--- src/rtl/femto_clk_pkg.sv ---
// Shared definitions for the board clocking slice: sequencer state encoding,
// width helpers and the PLL multiplier settings used by the PLL wrapper.
package femto_clk_pkg;

   // Sequencer states; the numeric values are visible on state_dbg.
   typedef enum logic [2:0] {
      ST_PLLRST    = 3'd0,
      ST_WAIT_LOCK = 3'd1,
      ST_STABLE    = 3'd2,
      ST_RELEASE   = 3'd3,
      ST_RUN       = 3'd4,
      ST_FAULT     = 3'd5
   } seq_state_e;

   // PLL configuration shared with the PLLE2_ADV wrapper (100 MHz in, 1 GHz VCO).
   localparam int PLL_CLKIN_PERIOD_NS = 10;
   localparam int PLL_DIVCLK_DIVIDE   = 1;
   localparam int PLL_CLKFBOUT_MULT   = 10;
   localparam int PLL_CLKOUT0_DIVIDE  = 20;
   localparam int PLL_CLKOUT1_DIVIDE  = 10;

   // Larger of two integers, for sizing counters from several limits.
   function automatic int max_int(input int a, input int b);
      return (a > b) ? a : b;
   endfunction

   // Bits needed to hold every value 0..v, never less than one.
   function automatic int width_for(input int v);
      int w;
      w = 1;
      while ((w < 31) && ((1 << w) <= v)) begin
         w = w + 1;
      end
      return w;
   endfunction

   // Width of the shared sequencer timer, sized for the longest interval it measures.
   function automatic int timer_width(input int timeout, input int stable,
                                      input int rst_cycles, input int release_span);
      return width_for(max_int(max_int(timeout, stable), max_int(rst_cycles, release_span)));
   endfunction

endpackage

--- src/rtl/sync_2ff.sv ---
// Two-flop synchronizer for a single level signal arriving from another clock domain.
module sync_2ff
   import femto_clk_pkg::*;
(
   input  logic clk,
   input  logic reset,
   input  logic d,
   output logic q
);

   logic meta_q;
   logic meta_d;
   logic sync_q;
   logic sync_d;

   // Each stage simply takes the value of the stage before it.
   always_comb begin
      meta_d = d;
      sync_d = meta_q;
   end

   // The first flop may go metastable; the second gives it a full cycle to settle.
   always_ff @(posedge clk) begin
      if (reset) begin
         meta_q <= 1'b0;
         sync_q <= 1'b0;
      end else begin
         meta_q <= meta_d;
         sync_q <= sync_d;
      end
   end

   assign q = sync_q;

endmodule

--- src/rtl/pll_reset_sequencer.sv ---
// PLL supervisor: pulses the PLL reset, waits for a qualified lock (with timeout
// and bounded retries), then releases the downstream resets one channel at a time.
// Any lock loss after release pulls every reset back and restarts the sequence.
module pll_reset_sequencer
   import femto_clk_pkg::*;
#(
   parameter int NCHAN          = 3,
   parameter int PLL_RST_CYCLES = 16,
   parameter int LOCK_TIMEOUT   = 100000,
   parameter int LOCK_STABLE    = 256,
   parameter int STAGGER        = 16,
   parameter int MAX_RETRIES    = 0,
   parameter int CNT_W          = 8
)(
   input  logic             pclk,
   input  logic             reset,
   input  logic             pll_locked,
   output logic             pll_rst,
   output logic [NCHAN-1:0] rst_out,
   output logic             ready,
   output logic             fault,
   output logic [CNT_W-1:0] lock_lost_count,
   output logic [2:0]       state_dbg
);

   localparam int TMR_W = timer_width(LOCK_TIMEOUT, LOCK_STABLE, PLL_RST_CYCLES, NCHAN * STAGGER);
   localparam int RTY_W = width_for(MAX_RETRIES);

   localparam logic [TMR_W-1:0] RST_LAST = TMR_W'(PLL_RST_CYCLES - 1);
   localparam logic [TMR_W-1:0] TO_LAST  = TMR_W'(LOCK_TIMEOUT - 1);
   localparam logic [TMR_W-1:0] STB_LAST = TMR_W'(LOCK_STABLE - 1);
   localparam logic [TMR_W-1:0] STG_LAST = TMR_W'(STAGGER - 1);
   localparam logic [RTY_W-1:0] RTY_LAST = RTY_W'(MAX_RETRIES - 1);

   logic             locked_s;

   seq_state_e       state_q;
   seq_state_e       state_d;
   logic [TMR_W-1:0] timer_q;
   logic [TMR_W-1:0] timer_d;
   logic [RTY_W-1:0] retries_q;
   logic [RTY_W-1:0] retries_d;
   logic [CNT_W-1:0] count_q;
   logic [CNT_W-1:0] count_d;
   logic [NCHAN-1:0] rst_out_q;
   logic [NCHAN-1:0] rst_out_d;
   logic             pll_rst_q;
   logic             pll_rst_d;
   logic             ready_q;
   logic             ready_d;
   logic             fault_q;
   logic             fault_d;

   sync_2ff u_lock_sync (
      .clk   (pclk),
      .reset (reset),
      .d     (pll_locked),
      .q     (locked_s)
   );

   // Next-state logic; outputs are derived from the state being entered so they are registered.
   always_comb begin
      state_d   = state_q;
      timer_d   = timer_q + TMR_W'(1);
      retries_d = retries_q;
      count_d   = count_q;
      rst_out_d = rst_out_q;

      case (state_q)
         ST_PLLRST: begin
            if (timer_q == RST_LAST) begin
               state_d = ST_WAIT_LOCK;
               timer_d = '0;
            end
         end

         ST_WAIT_LOCK: begin
            if (locked_s) begin
               state_d = ST_STABLE;
               timer_d = '0;
            end else if (timer_q == TO_LAST) begin
               timer_d = '0;
               if ((MAX_RETRIES != 0) && (retries_q == RTY_LAST)) begin
                  state_d = ST_FAULT;
               end else begin
                  state_d = ST_PLLRST;
               end
               if (MAX_RETRIES != 0) begin
                  retries_d = retries_q + RTY_W'(1);
               end
            end
         end

         ST_STABLE: begin
            if (!locked_s) begin
               state_d = ST_WAIT_LOCK;
               timer_d = '0;
            end else if (timer_q == STB_LAST) begin
               state_d = ST_RELEASE;
               timer_d = '0;
            end
         end

         ST_RELEASE: begin
            if (!locked_s) begin
               state_d   = ST_PLLRST;
               timer_d   = '0;
               retries_d = '0;
               if (count_q != '1) begin
                  count_d = count_q + CNT_W'(1);
               end
            end else begin
               if (timer_q == STG_LAST) begin
                  timer_d = '0;
               end
               if (timer_q == '0) begin
                  rst_out_d = rst_out_q << 1;
                  if (rst_out_d == '0) begin
                     state_d = ST_RUN;
                     timer_d = '0;
                  end
               end
            end
         end

         ST_RUN: begin
            timer_d = timer_q;
            if (!locked_s) begin
               state_d   = ST_PLLRST;
               timer_d   = '0;
               retries_d = '0;
               if (count_q != '1) begin
                  count_d = count_q + CNT_W'(1);
               end
            end
         end

         ST_FAULT: begin
            timer_d = timer_q;
         end

         default: begin
            state_d = ST_PLLRST;
            timer_d = '0;
         end
      endcase

      if (state_d inside {ST_PLLRST, ST_WAIT_LOCK, ST_STABLE, ST_FAULT}) begin
         rst_out_d = '1;
      end
      pll_rst_d = (state_d == ST_PLLRST) || (state_d == ST_FAULT);
      ready_d   = (state_d == ST_RUN);
      fault_d   = (state_d == ST_FAULT);
   end

   // State, timer and output registers; reset puts the PLL back into reset with everything held.
   always_ff @(posedge pclk) begin
      if (reset) begin
         state_q   <= ST_PLLRST;
         timer_q   <= '0;
         retries_q <= '0;
         count_q   <= '0;
         rst_out_q <= '1;
         pll_rst_q <= 1'b1;
         ready_q   <= 1'b0;
         fault_q   <= 1'b0;
      end else begin
         state_q   <= state_d;
         timer_q   <= timer_d;
         retries_q <= retries_d;
         count_q   <= count_d;
         rst_out_q <= rst_out_d;
         pll_rst_q <= pll_rst_d;
         ready_q   <= ready_d;
         fault_q   <= fault_d;
      end
   end

   assign pll_rst         = pll_rst_q;
   assign rst_out         = rst_out_q;
   assign ready           = ready_q;
   assign fault           = fault_q;
   assign lock_lost_count = count_q;
   assign state_dbg       = state_q;

endmodule

--- config.mk ---
export PLATFORM = asap7
export DESIGN_NAME = pll_reset_sequencer
export DESIGN_NICKNAME = d
export VERILOG_FILES = /design/src/rtl/femto_clk_pkg.sv /design/src/rtl/sync_2ff.sv /design/src/rtl/pll_reset_sequencer.sv
export SDC_FILE = /design/constraint.sdc
export NUM_CORES = 1
export LEC_CHECK = 0
export BUFFER_PORTS_ARGS = -buffer_cell BUFx2_ASAP7_75t_R
export CORE_MARGIN = 1
export CORE_UTILIZATION = 55
export CORNER = WC
export DETAILED_ROUTE_END_ITERATION = 10
export PLACE_DENSITY = 0.76
export SLEW_MARGIN = 10
export SYNTH_ARGS = -nofsm -noshare
export SYNTH_HDL_FRONTEND = slang
export SYNTH_SLANG_ARGS = --single-unit
--- constraint.sdc ---
# times in ps, capacitances in fF
create_clock -name pclk -period 600 [get_ports pclk]
set_input_delay 90 -clock pclk [delete_from_list [all_inputs] [get_ports pclk]]
set_output_delay 90 -clock pclk [all_outputs]
set_load 1 [all_outputs]
Word level (Yosys, flattened, before mapping) --
Cells that the tools add are included.
Storage, ports and cells: register bits after elaboration 36, latch bits 0, bits in writable memories 0, memory bits (read-only) 0, input bits 3, output and inout port bits 17, logic and storage cells 58, memories 0
Cells by class: add/sub/neg operators 2, multiply operators 0, divide/modulo/power cells 0, magnitude comparators 0, equality and inequality tests 14, shift operators 0, mux-type cells 20, bitwise gates (word level) 2, reductions and logical operators 11
Operator list (count):
- 17-bit 2-to-1 mux | 9
- 17-bit one-hot mux with 6 select lines | 1
- 3-bit 2-to-1 mux | 9
- 3-bit one-hot mux with 6 select lines | 1
- 17-bit by 1-bit adder with 17-bit output (second input constant) | 1
- 17-bit == test (second input constant) | 1
- 17-bit by 4-bit == test with 1-bit output (second input constant) | 1
- 17-bit by 8-bit == test with 1-bit output (second input constant) | 1
- 17-bit logical NOT | 1
- 3-bit == test (second input constant) | 4
- 3-bit by 2-bit == test with 1-bit output (second input constant) | 3
- 3-bit logical NOT | 3
- 8-bit by 1-bit adder with 8-bit output (second input constant) | 1
- 8-bit inequality test (second input constant) | 1
- 3-bit by 1-bit == test with 1-bit output (second input constant) | 2
- 3-bit AND reduction | 2
- 4-bit nonzero test | 1
- 2-bit OR reduction | 2
- 2-bit inequality test (second input constant) | 1
- 1-bit NOT | 2
- 2-bit AND reduction | 1
- 1-bit logical OR | 1

Logic depth before layout (Yosys ltp) --
Gate-level depths: netlist of the first run.
word-level depth 8, depth in mapped cells 8

Modules after synthesis --
From an unflattened synthesis of the first run, not the netlist that was laid out.
Unflattened totals: cell total of the unflattened synthesis 214, area, all modules 27.294 um2
By module, submodules not included:
- pll_reset_sequencer | times used 1, cells each 208, area each 26.375 um2, sequential area each 9.914 um2
- sync_2ff | times used 1, cells each 6, area each 0.919 um2, sequential area each 0.583 um2

Least setup slack after synthesis of the first run --
Ideal clock, no wire load.
kind reg2reg, start point register timer_q[0], end point register timer_q[16], library setup time 27.4 ps, arrival time 473.3 ps, path slack 99.3 ps, stages on the path, launching flop included 7, period minus slack after synthesis 500.7 ps, cell sequence DFFHQNx1 > OR4x1 > OR3x1 > OR4x2 > OR5x1 > XOR2x2 > AND2x4
On the way: longest elaborated chain between the ends 6, elaborated cells on any way between the ends 14
RTL lines:
- start: declaration | RTL line pll_reset_sequencer.sv:39 | logic [TMR_W-1:0] timer_q;
- start signal: assignment | RTL line pll_reset_sequencer.sv:169 | timer_q <= timer_d;
- 17-bit by 1-bit adder with 17-bit output / 17-bit by 4-bit == test with 1-bit output (equally long branches) | RTL line pll_reset_sequencer.sv:64, pll_reset_sequencer.sv:71, pll_reset_sequencer.sv:113
- 17-bit 2-to-1 mux | RTL line pll_reset_sequencer.sv:71, pll_reset_sequencer.sv:113
- 17-bit 2-to-1 mux | RTL line pll_reset_sequencer.sv:118 | if (rst_out_d == '0) begin
- 17-bit 2-to-1 mux | RTL line pll_reset_sequencer.sv:116 | if (timer_q == '0) begin
- 17-bit 2-to-1 mux | RTL line pll_reset_sequencer.sv:105 | if (!locked_s) begin
- 17-bit one-hot mux with 6 select lines (*) | RTL line pll_reset_sequencer.sv:69 | case (state_q)
Every way passes the cells marked *; elsewhere a longest branch is shown, timed or not. A chain may end at the register's enable or synchronous reset.

Worst setup path after layout of the first run --
Ends and elaborated chain as after synthesis.

==> results of run 1 <==
[final cells by class]
cell class	instances	area [µm²]	share of cell area, %
clock buffers	7	0.598	1.96
flip-flops and latches	36	10.5	34.5
inverters	26	1.24	4.07
multi-input cells	146	15.2	50.0
well taps	52	1.52	4.98
repair buffers	19	1.39	4.55
[registers in the layout (all words and copies together), names as in the netlist]
signal,cells
state_dbg,3
u_lock_sync.meta_q,1
timer_q,17
fault,1
u_lock_sync.q,1
ready,1
rst_out,3
pll_rst,1
lock_lost_count,8
[stage by stage]
step	setup slack (ps)	hold slack [ps]	utilization (%)	total power [mW]	std cells
6_report	72.8	36.4	60.8	0.0886	286
3_5_place_dp	78.4	76.2	59.6	0.0625	279
4_1_cts	72.3	34.0	60.8	0.0891	286
3_3_place_gp	89.1	74.8	59.6	0.0625	279
5_1_grt	60.9	29.0	60.8	0.0908	286
2_1_floorplan	99.3	71.5	-	0.0626	219
[logic make-up (layout without fill, tap and decap cells)]
group	count (synthesis)	count (layout)	share of synthesized area, %
XOR/XNOR	6	6	3.41
buffers and inverters	37	52	8.89
flip-flops	36	36	37.2
AO/OA/AOI/OAI	31	31	13.2
AND/OR/NAND/NOR	109	109	37.3
[worst min-delay path by stage]
stage | end | slack, ps | cells past startpoint
after floorplan | u_lock_sync.q | 71 | 1
after global placement | u_lock_sync.q | 75 | 1
after detailed placement | u_lock_sync.q | 76 | 1
after CTS | u_lock_sync.meta_q | 34 | 2
after global routing | u_lock_sync.meta_q | 29 | 2
final | u_lock_sync.meta_q | 36 | 2
[placed cells by master, fill, tap and decap left out, drive strengths merged, types with 5 or more instances in the layout]
| master | instances |
|---|---|
| AND3 | 28 |
| OR2 | 6 |
| AND2 | 8 |
| DFFHQN | 36 |
| INV | 26 |
| AO21 | 5 |
| NOR2 | 12 |
| BUF | 26 |
| OR3 | 14 |
| NAND3 | 5 |
| OA21 | 8 |
| NAND2 | 19 |
| AND4 | 7 |
[cell usage after synthesis (2+ instances only)]
cell | n | area, µm²
BUFx2 | 7 | 0.510
XOR2x2 | 3 | 0.481
OR3x1 | 14 | 1.22
OA211x2 | 4 | 0.467
AO21x1 | 5 | 0.437
NAND2x1 | 18 | 1.57
OR5x1 | 3 | 0.350
OR2x2 | 4 | 0.350
AND3x2 | 2 | 0.204
INVx1 | 25 | 1.09
AND3x1 | 26 | 2.27
OR4x1 | 3 | 0.306
NOR2x1 | 12 | 1.05
BUFx12f | 2 | 0.525
XNOR2x2 | 3 | 0.481
AND4x1 | 6 | 0.612
OAI21x1 | 4 | 0.467
AND5x1 | 2 | 0.233
AOI21x1 | 3 | 0.350
DFFHQNx1 | 36 | 10.5
OA21x2 | 8 | 0.816
AO221x1 | 3 | 0.437
NAND3x1 | 5 | 0.802
OR2x4 | 2 | 0.233
AND2x2 | 7 | 0.612
[metal layers]
| metal | part of all wire, % | vias up |
|---|---|---|
| M5 | 2.1 | 0 |
| M3 | 51 | 83 |
| M1 | - | 781 |
| M6 | 0 | 0 |
| M4 | 5.3 | 16 |
| M7 | 0 | - |
| M2 | 41 | 997 |
[report_power, final]
group          internal (mW)  switching (mW)
logic                0.00121         0.00163
registers             0.0560        0.000864
clock network         0.0114          0.0172
==> impl_metrics.toml, run 1 <==
[finish]
diodes = 0
fillers = 273
drive_above_1_share_pct = 28.2
nNetsFinal = 237
syn_to_final_growth_pct = 7.91
final_design_area_no_fill_um2 = 30.4

[die]
start_util_pct = 56.4
ioPinCount = 20
core-area_um2 = 50.0
die_area_um2 = 83.9
num_rows = 26
die_w_um = 9.16
die_h_um = 9.16

[logic_synthesis]
ys.flop_type = "DFFHQNx1"
ys_warn_count = 1
synth.avg_cell_area_um2 = 0.129
seq_area_frac_synth_pct = 37.2
syn-cell-area_um2 = 28.2
synth_seq_cells = 36
synthesis.nets = 222
synth_cells = 219
asyncSetResetFlopFracSynth_pct = 0
synth_cell_type_count = 37

[timing]
fin_crit_sh_pct = 87.9
tightest_slew_ps = 165
setup_violations = 0
maxSlewHeadroom_pct = 48.4
finalClockSkew_ps = 8.24
fmax_mhz = 1900
finalSetupTns_ps = 0
slew_violations = 0
rsz0062_at_grt = "no"
hold_viol_final = 0
period_needed_ps = 527

[critical_path]
critPathLaunchType = "flip-flop"
cp.arrival_ps = 585
cp_slowest_cell = "DFFHQNx1"
slowest_delay_ps = 118
cp.required_ps = 657
critical_path_depth = 6
path_max_fanout = 6
crit_start = "timer_q[0]"
worstSetupEndpointType = "flip-flop"
r2r_cells = 6
cp_cell_sequence = "OR4x1 -> OR3x1 -> OR4x2 -> OR5x1 -> XOR2x2 -> AND2x4"
rr_endpoint = "timer_q[16]"
crit_buf_inv = 0
critical-path-top-delay-family = "simple AND/OR/NAND/NOR gates"
criticalPathCategory = "reg -> reg"
crit_path_end = "timer_q[16]"
r2r_setup_slack_ps = 73
r2r_start = "timer_q[0]"

[global_route]
m2_usage_pct = 14.3
grt_pass1_wl_um = 733
grt_util_m3_pct = 13.8
track_usage_pct = 6.64
first_global_vias = 1733
grt_util_m4_pct = 2.11
top_usage_layer = "M2"
grt_start_max_net_pins = 18
grt_overflow = 0

[detailed_routing]
post_drt_wl_per_cell_um = 1.52
vias = 1877
drt_iter0_markers = 36
route.detailed.drc = 0
routedLengthm2_um = 179
vias_per_cell = 6.56
drt-pass1-iter-count = 4
ant_nets = 0
routed_wirelength_um = 434
wl_m3_um = 221
wl_m4_um = 23

[cts]
cts_root_buffer = "BUFx2"
clk_latency_ps = 78
cts_tree = "done"
cts_sinks = 36
cts_buffer_depth = 2
cts_buffers = 5
post_cts_resized = 0
postCtsSetupBuffers = 0
path_clk_slew_ps = 46
htreeDepth = 2
hold_buffers = 0

[placed_design]
dp_hpwl_um = 333
placed_area_um2 = 29.8
routabilityCongestion = 0.535
port_buffers = 19

[power_and_ir_drop]
powerDensity_nw_per_um2 = 2910
ir_worst_vdd_uv = 762
leakagePower_nw = 409

[outcome]
status = "finished clean"

[min_path]
holdCritStartpoint = "pll_locked"
hold_class = "in -> reg"

[job]
maxCapViolations = 0
No activity file was read; power rests on OpenSTA's default activity.
==> run 2: changes to the inputs <==
--- a/config.mk
+++ b/config.mk
@@ -5,12 +5,12 @@
 export SDC_FILE = /design/constraint.sdc
 export NUM_CORES = 1
 export LEC_CHECK = 0
-export BUFFER_PORTS_ARGS = -buffer_cell BUFx2_ASAP7_75t_R
 export CORE_MARGIN = 1
 export CORE_UTILIZATION = 55
 export CORNER = WC
 export DETAILED_ROUTE_END_ITERATION = 10
-export PLACE_DENSITY = 0.76
+export DONT_BUFFER_PORTS = 1
+export PLACE_DENSITY = 0.73
 export SLEW_MARGIN = 10
 export SYNTH_ARGS = -nofsm -noshare
 export SYNTH_HDL_FRONTEND = slang
==> run 2 against run 1 <==
Net effect: routed wire length rose by 6.7%; clock skew fell by 0.53 ps; global-route usage increased by 0.46 points; first-iteration DRC count grew 8.3%; final cell count fell by 5.9%; clock-buffer cell count is 1 higher; combinational power decreased by 3%.
==> impl_metrics.toml, run 2 (same netlist as run 1, synthesis figures left out) <==
[global_route]
grt_overflow = 0
first_global_vias = 1772
track_usage_pct = 7.10
grt_pass1_wl_um = 784
grt_start_max_net_pins = 18

[detailed_routing]
routed_wirelength_um = 463
drt-pass1-iter-count = 2
vias = 1829
post_drt_wl_per_cell_um = 1.72
ant_nets = 0
vias_per_cell = 6.80
route.detailed.drc = 0
drt_iter0_markers = 39

[timing]
tightest_slew_ps = 167
hold_viol_final = 0
fin_crit_sh_pct = 86.7
rsz0062_at_grt = "no"
finalClockSkew_ps = 7.71
period_needed_ps = 520
fmax_mhz = 1920
whs_ps = 7.43
maxSlewHeadroom_pct = 47.7
slew_violations = 0
finalSetupTns_ps = 0
setup_violations = 0

[finish]
nNetsFinal = 219
syn_to_final_growth_pct = 4.29
layout_common_cells = "DFFHQNx1 (36), AND3x1 (26), INVx1 (25)"
layout_commonest_cell = "DFFHQNx1"
largest_reg_flops = 17
drive_above_1_share_pct = 22.6
diodes = 0
regMostFlops = "timer_q"
fillers = 242

[power_and_ir_drop]
p_int_uw = 77.0
p_comb_share_pct = 3.1
seqPwrFrac_pct = 57.9
ir_worst_vdd_uv = 794
p_sw_uw = 20.8
leakagePower_nw = 379
powerDensity_nw_per_um2 = 3340
power_frac_clock_pct = 38.9
switching_share_pct = 21.2

[cts]
htreeDepth = 2
cts_root_buffer = "BUFx2"
post_cts_resized = 0
path_clk_slew_ps = 53
cts_tree = "done"
clk_latency_ps = 79
cts_buffer_depth = 2
cts_sinks = 36
cts_buffers = 5

[die]
die_area_um2 = 83.9
ioPinCount = 20
num_rows = 26
die_h_um = 9.16
die_w_um = 9.16
start_util_pct = 56.4
core-area_um2 = 50.0

[critical_path]
worstSetupEndpointType = "flip-flop"
criticalPathCategory = "reg -> reg"
r2r_cells = 6
path_max_fanout = 6
cp.arrival_ps = 587
cp.required_ps = 666
critPathLaunchType = "flip-flop"

[job]
maxCapViolations = 0

[placed_design]
dp_hpwl_um = 357
routabilityCongestion = 0.572
port_buffers = 0

[min_path]
min_path_cells = 1
hold_class = "in -> reg"

[outcome]
status = "finished clean"
## run 2: through the flow
step                      power [mW]  instances  setup slack [ps]  utilization, %  instance area (µm²)
final                         0.0983        269              79.5            58.8                 29.4
after global routing           0.100        269              67.5            58.8                 29.4
after CTS                     0.0986        269              79.9            58.8                 29.4
after detailed placement      0.0621        260              82.1            56.9                 28.5
after global placement        0.0620        260              88.7            56.9                 28.5
after floorplan               0.0626        219              99.3               -                 28.2
## run 2: worst max-delay path, stage by stage, from the launching register on
cell and delay, ps:
DFFHQNx1 119, OR4x1 76, OR3x1 61, OR4x2 83
OR5x1 85, XOR2x2 57, AND2x4 26
## run 2: layout make-up
type	instances	area (µm²)	area share (%)
Timing Repair Buffer	1	0.0729	0.248
Clock buffer	8	0.889	3.02
Sequential cell	36	10.5	35.7
Inverter	26	1.24	4.21
Tap cell	52	1.52	5.15
Multi-Input combinational cell	146	15.2	51.7
## run 2: per-layer routing
metal  routed length, µm  global-route usage, %  vias to the layer above  part of all wire, %
M1                     -                      -                      746                    -
M6                     0                      0                        0                    0
M2                   156                   13.1                      970                   34
M5                    12                   1.95                        0                  2.6
M3                   258                   16.1                       91                   56
M4                    35                   2.83                       22                  7.6
M7                     0                      0                        -                    0
## run 2: power groups by stage
stage | logic, mW | registers, mW | clock network (mW)
after floorplan | 0.00345 | 0.0591 | 0
after global placement | 0.00271 | 0.0593 | 0
after detailed placement | 0.00279 | 0.0594 | 0
after CTS | 0.00304 | 0.0569 | 0.0386
after global routing | 0.00314 | 0.0570 | 0.0401
final | 0.00307 | 0.0569 | 0.0383
## run 2: repair_timing
action | CTS | global route
setup buffers | 0 | 0
setup endpoints to repair | 0 | 0
endpoints found under the hold margin | 4 | 0
hold buffers | 1 | 0
## run 2: final timing paths
kind | to | startpoint | slack, ps
max reg2reg | timer_q[16] | timer_q[0] | 80
min | u_lock_sync.meta_q | pll_locked | 7
min reg2reg | u_lock_sync.q | u_lock_sync.meta_q | 75
max | timer_q[16] | timer_q[0] | 80
==> run 3: changes to the inputs <==
--- a/config.mk
+++ b/config.mk
@@ -14,4 +14,6 @@
 export SLEW_MARGIN = 10
 export SYNTH_ARGS = -nofsm -noshare
 export SYNTH_HDL_FRONTEND = slang
+export SYNTH_HIERARCHICAL = 1
+export SYNTH_MINIMUM_KEEP_SIZE = 0
 export SYNTH_SLANG_ARGS = --single-unit
==> run 3 against run 2 <==
Net effect: final cell count up 0.37%; routed wire length down 9.3%; utilization up 3.0 points; clock power down 25%; power down 9.2%; combinational power up 26%; sequential power down 0.7%; worst hold slack better by 2.9 ps; largest power group unchanged; highest routed layer unchanged.
==> impl_metrics.toml, run 3 <==
[logic_synthesis]
synth.top_cell.area_share_pct = 38.5
synth_cell_type_count = 31
synth_seq_cells = 36
synth_common_cells = "DFFHQNx1 (36), INVx1 (28), AND3x1 (23), AND2x2 (13), OR3x1 (12)"
yosysTopAreaCell = "DFFHQNx1"
yosysMostFrequentCell = "DFFHQNx1"
ys.flop_type = "DFFHQNx1"
asyncSetResetFlopFracSynth_pct = 0
synthesis.nets = 217
synth_cells = 214
syn-cell-area_um2 = 27.3
synth.avg_cell_area_um2 = 0.128
ys_warn_count = 33
seq_area_frac_synth_pct = 38.5
synth.area.top_cells = "DFFHQNx1 (38%), AND3x1 (7.4%), INVx1 (4.5%), AND2x2 (4.2%), XOR2x2 (4.1%)"

[finish]
layout_commonest_cell = "DFFHQNx1"
drive_above_1_share_pct = 25.9
diodes = 0
syn_to_final_growth_pct = 6.46
layout_common_cells = "DFFHQNx1 (36), INVx1 (28), AND3x1 (23)"
regMostFlops = "timer_q"
largest_reg_flops = 17
nNetsFinal = 222
fillers = 256
utilization_pct = 61.8
multi_input_area_um2 = 14.5
final_design_area_no_fill_um2 = 29.1
regArea_um2 = 10.5

[critical_path]
critPathLaunchType = "flip-flop"
critical-path-top-delay-family = "simple AND/OR/NAND/NOR gates"
r2r_start = "timer_q[1]"
critical_path_depth = 6
critPathMostFrequentCell = "OR5x1"
cp_slowest_cell = "DFFHQNx1"
cp.required_ps = 656
crit_start = "timer_q[1]"
crit_buf_inv = 0
worstSetupEndpointType = "flip-flop"
cp.arrival_ps = 609
criticalPathCategory = "reg -> reg"
r2r_cells = 6
slowest_delay_ps = 113
path_max_fanout = 7
cp_cell_sequence = "OR4x1 -> OR3x1 -> OR5x1 -> OR5x1 -> XOR2x2 -> AND2x4"

[detailed_routing]
route.detailed.drc = 0
vias = 1783
routed_wirelength_um = 420
post_drt_wl_per_cell_um = 1.56
ant_nets = 0
drt_iter0_markers = 47
drt-pass1-iter-count = 4
vias_per_cell = 6.60

[cts]
htreeDepth = 2
cts_buffers = 5
postCtsSetupBuffers = 0
cts_root_buffer = "BUFx2"
cts_buffer_depth = 2
post_cts_resized = 0
path_clk_slew_ps = 48
cts_tree = "done"
clk_latency_ps = 77
cts_sinks = 36
hold_buffers = 1

[placed_design]
dp_hpwl_um = 322
post-place-ws_ps = 56.7
routabilityCongestion = 0.560
placed_area_um2 = 28.4
port_buffers = 0

[timing]
setup_ws_ps = 47.0
maxSlewHeadroom_pct = 49.6
rsz0062_at_grt = "no"
finalClockSkew_ps = 7.99
fin_crit_sh_pct = 92.2
setup_violations = 0
tightest_slew_ps = 161
period_needed_ps = 553
hold_viol_final = 0
finalSetupTns_ps = 0
slew_violations = 0
fmax_mhz = 1810

[global_route]
track_usage_pct = 6.81
grt_pass1_wl_um = 689
first_global_vias = 1624
grt_overflow = 0
grt_start_max_net_pins = 18

[min_path]
hold_class = "in -> reg"
holdCritStartpoint = "pll_locked"
min_path_cells = 1

[power_and_ir_drop]
ir_worst_vdd_uv = 768
leakagePower_nw = 386
powerDensity_nw_per_um2 = 3070

[die]
ioPinCount = 20
num_rows = 25
core-area_um2 = 47.0
die_area_um2 = 81.8
die_h_um = 9.04
die_w_um = 9.04
start_util_pct = 58.0

[job]
maxCapViolations = 0

[outcome]
status = "finished clean"
## run 3: changes by cell type after synthesis, moves of 3 or more
cell / delta
NAND2x1: -7
AND2x2: +6
OR4x1: +5
XOR2x2: +4
AND3x1: -3
OR2x2: -3
INVx1: +3
OAI21x1: +5
## run 3: worst register-to-register path, delay by kind of cell, from the launching register on
kind | cells | stage delay (ps)
XOR/XNOR | 1 | 60
AND/OR/NAND/NOR | 5 | 360
flip-flops | 1 | 113
## run 3: final cells by class
type | count | share of cell area [%]
multi-input combinational | 138 | 50.0
sequential | 36 | 36.1
tap | 50 | 5.02
inverter | 31 | 4.92
clock buffer | 8 | 2.16
timing repair buffer | 7 | 1.76
## run 3: worst paths after layout
check | end | slack, ps
max | timer_q[14] | 47
min | u_lock_sync/meta_q | 10
max reg2reg | timer_q[14] | 47
min reg2reg | u_lock_sync/q | 65
## run 3: where the power goes
group | switching (mW) | total [mW] | internal, mW
Combinational | 0.00212 | 0.00388 | 0.00148
Sequential | 0.000421 | 0.0565 | 0.0560
Clock | 0.0173 | 0.0289 | 0.0115
Total | 0.0199 | 0.0893 | 0.0690
## run 3: kinds of logic (layout without fill, tap and decap cells)
| kind of cell | Yosys count | in the layout | synth area share, % |
|---|---|---|---|
| xor gates and xnor gates | 11 | 11 | 6.46 |
| AOI/OAI and AO/OA | 31 | 31 | 13.0 |
| and+or+nand+nor | 96 | 96 | 33.8 |
| buffers and inverters | 40 | 46 | 8.28 |
| DFF | 36 | 36 | 38.5 |
## run 3: layer usage
layer | up-vias | global-route usage [%] | wire (µm)
M6 | 0 | 0 | 0
M2 | 949 | 13.6 | 156
M7 | - | 0 | 0
M1 | 737 | - | -
M4 | 16 | 2.81 | 39
M3 | 81 | 14.1 | 208
M5 | 0 | 2.67 | 16
## run 3: through the flow
step,hold WS (ps),total power [mW],cells
finish,10.3,0.0893,270
global route,2.91,0.0915,270
CTS,7.95,0.0895,270
detailed placement,73.5,0.0626,261
global placement,72.8,0.0625,261
floorplan,70.2,0.0626,214
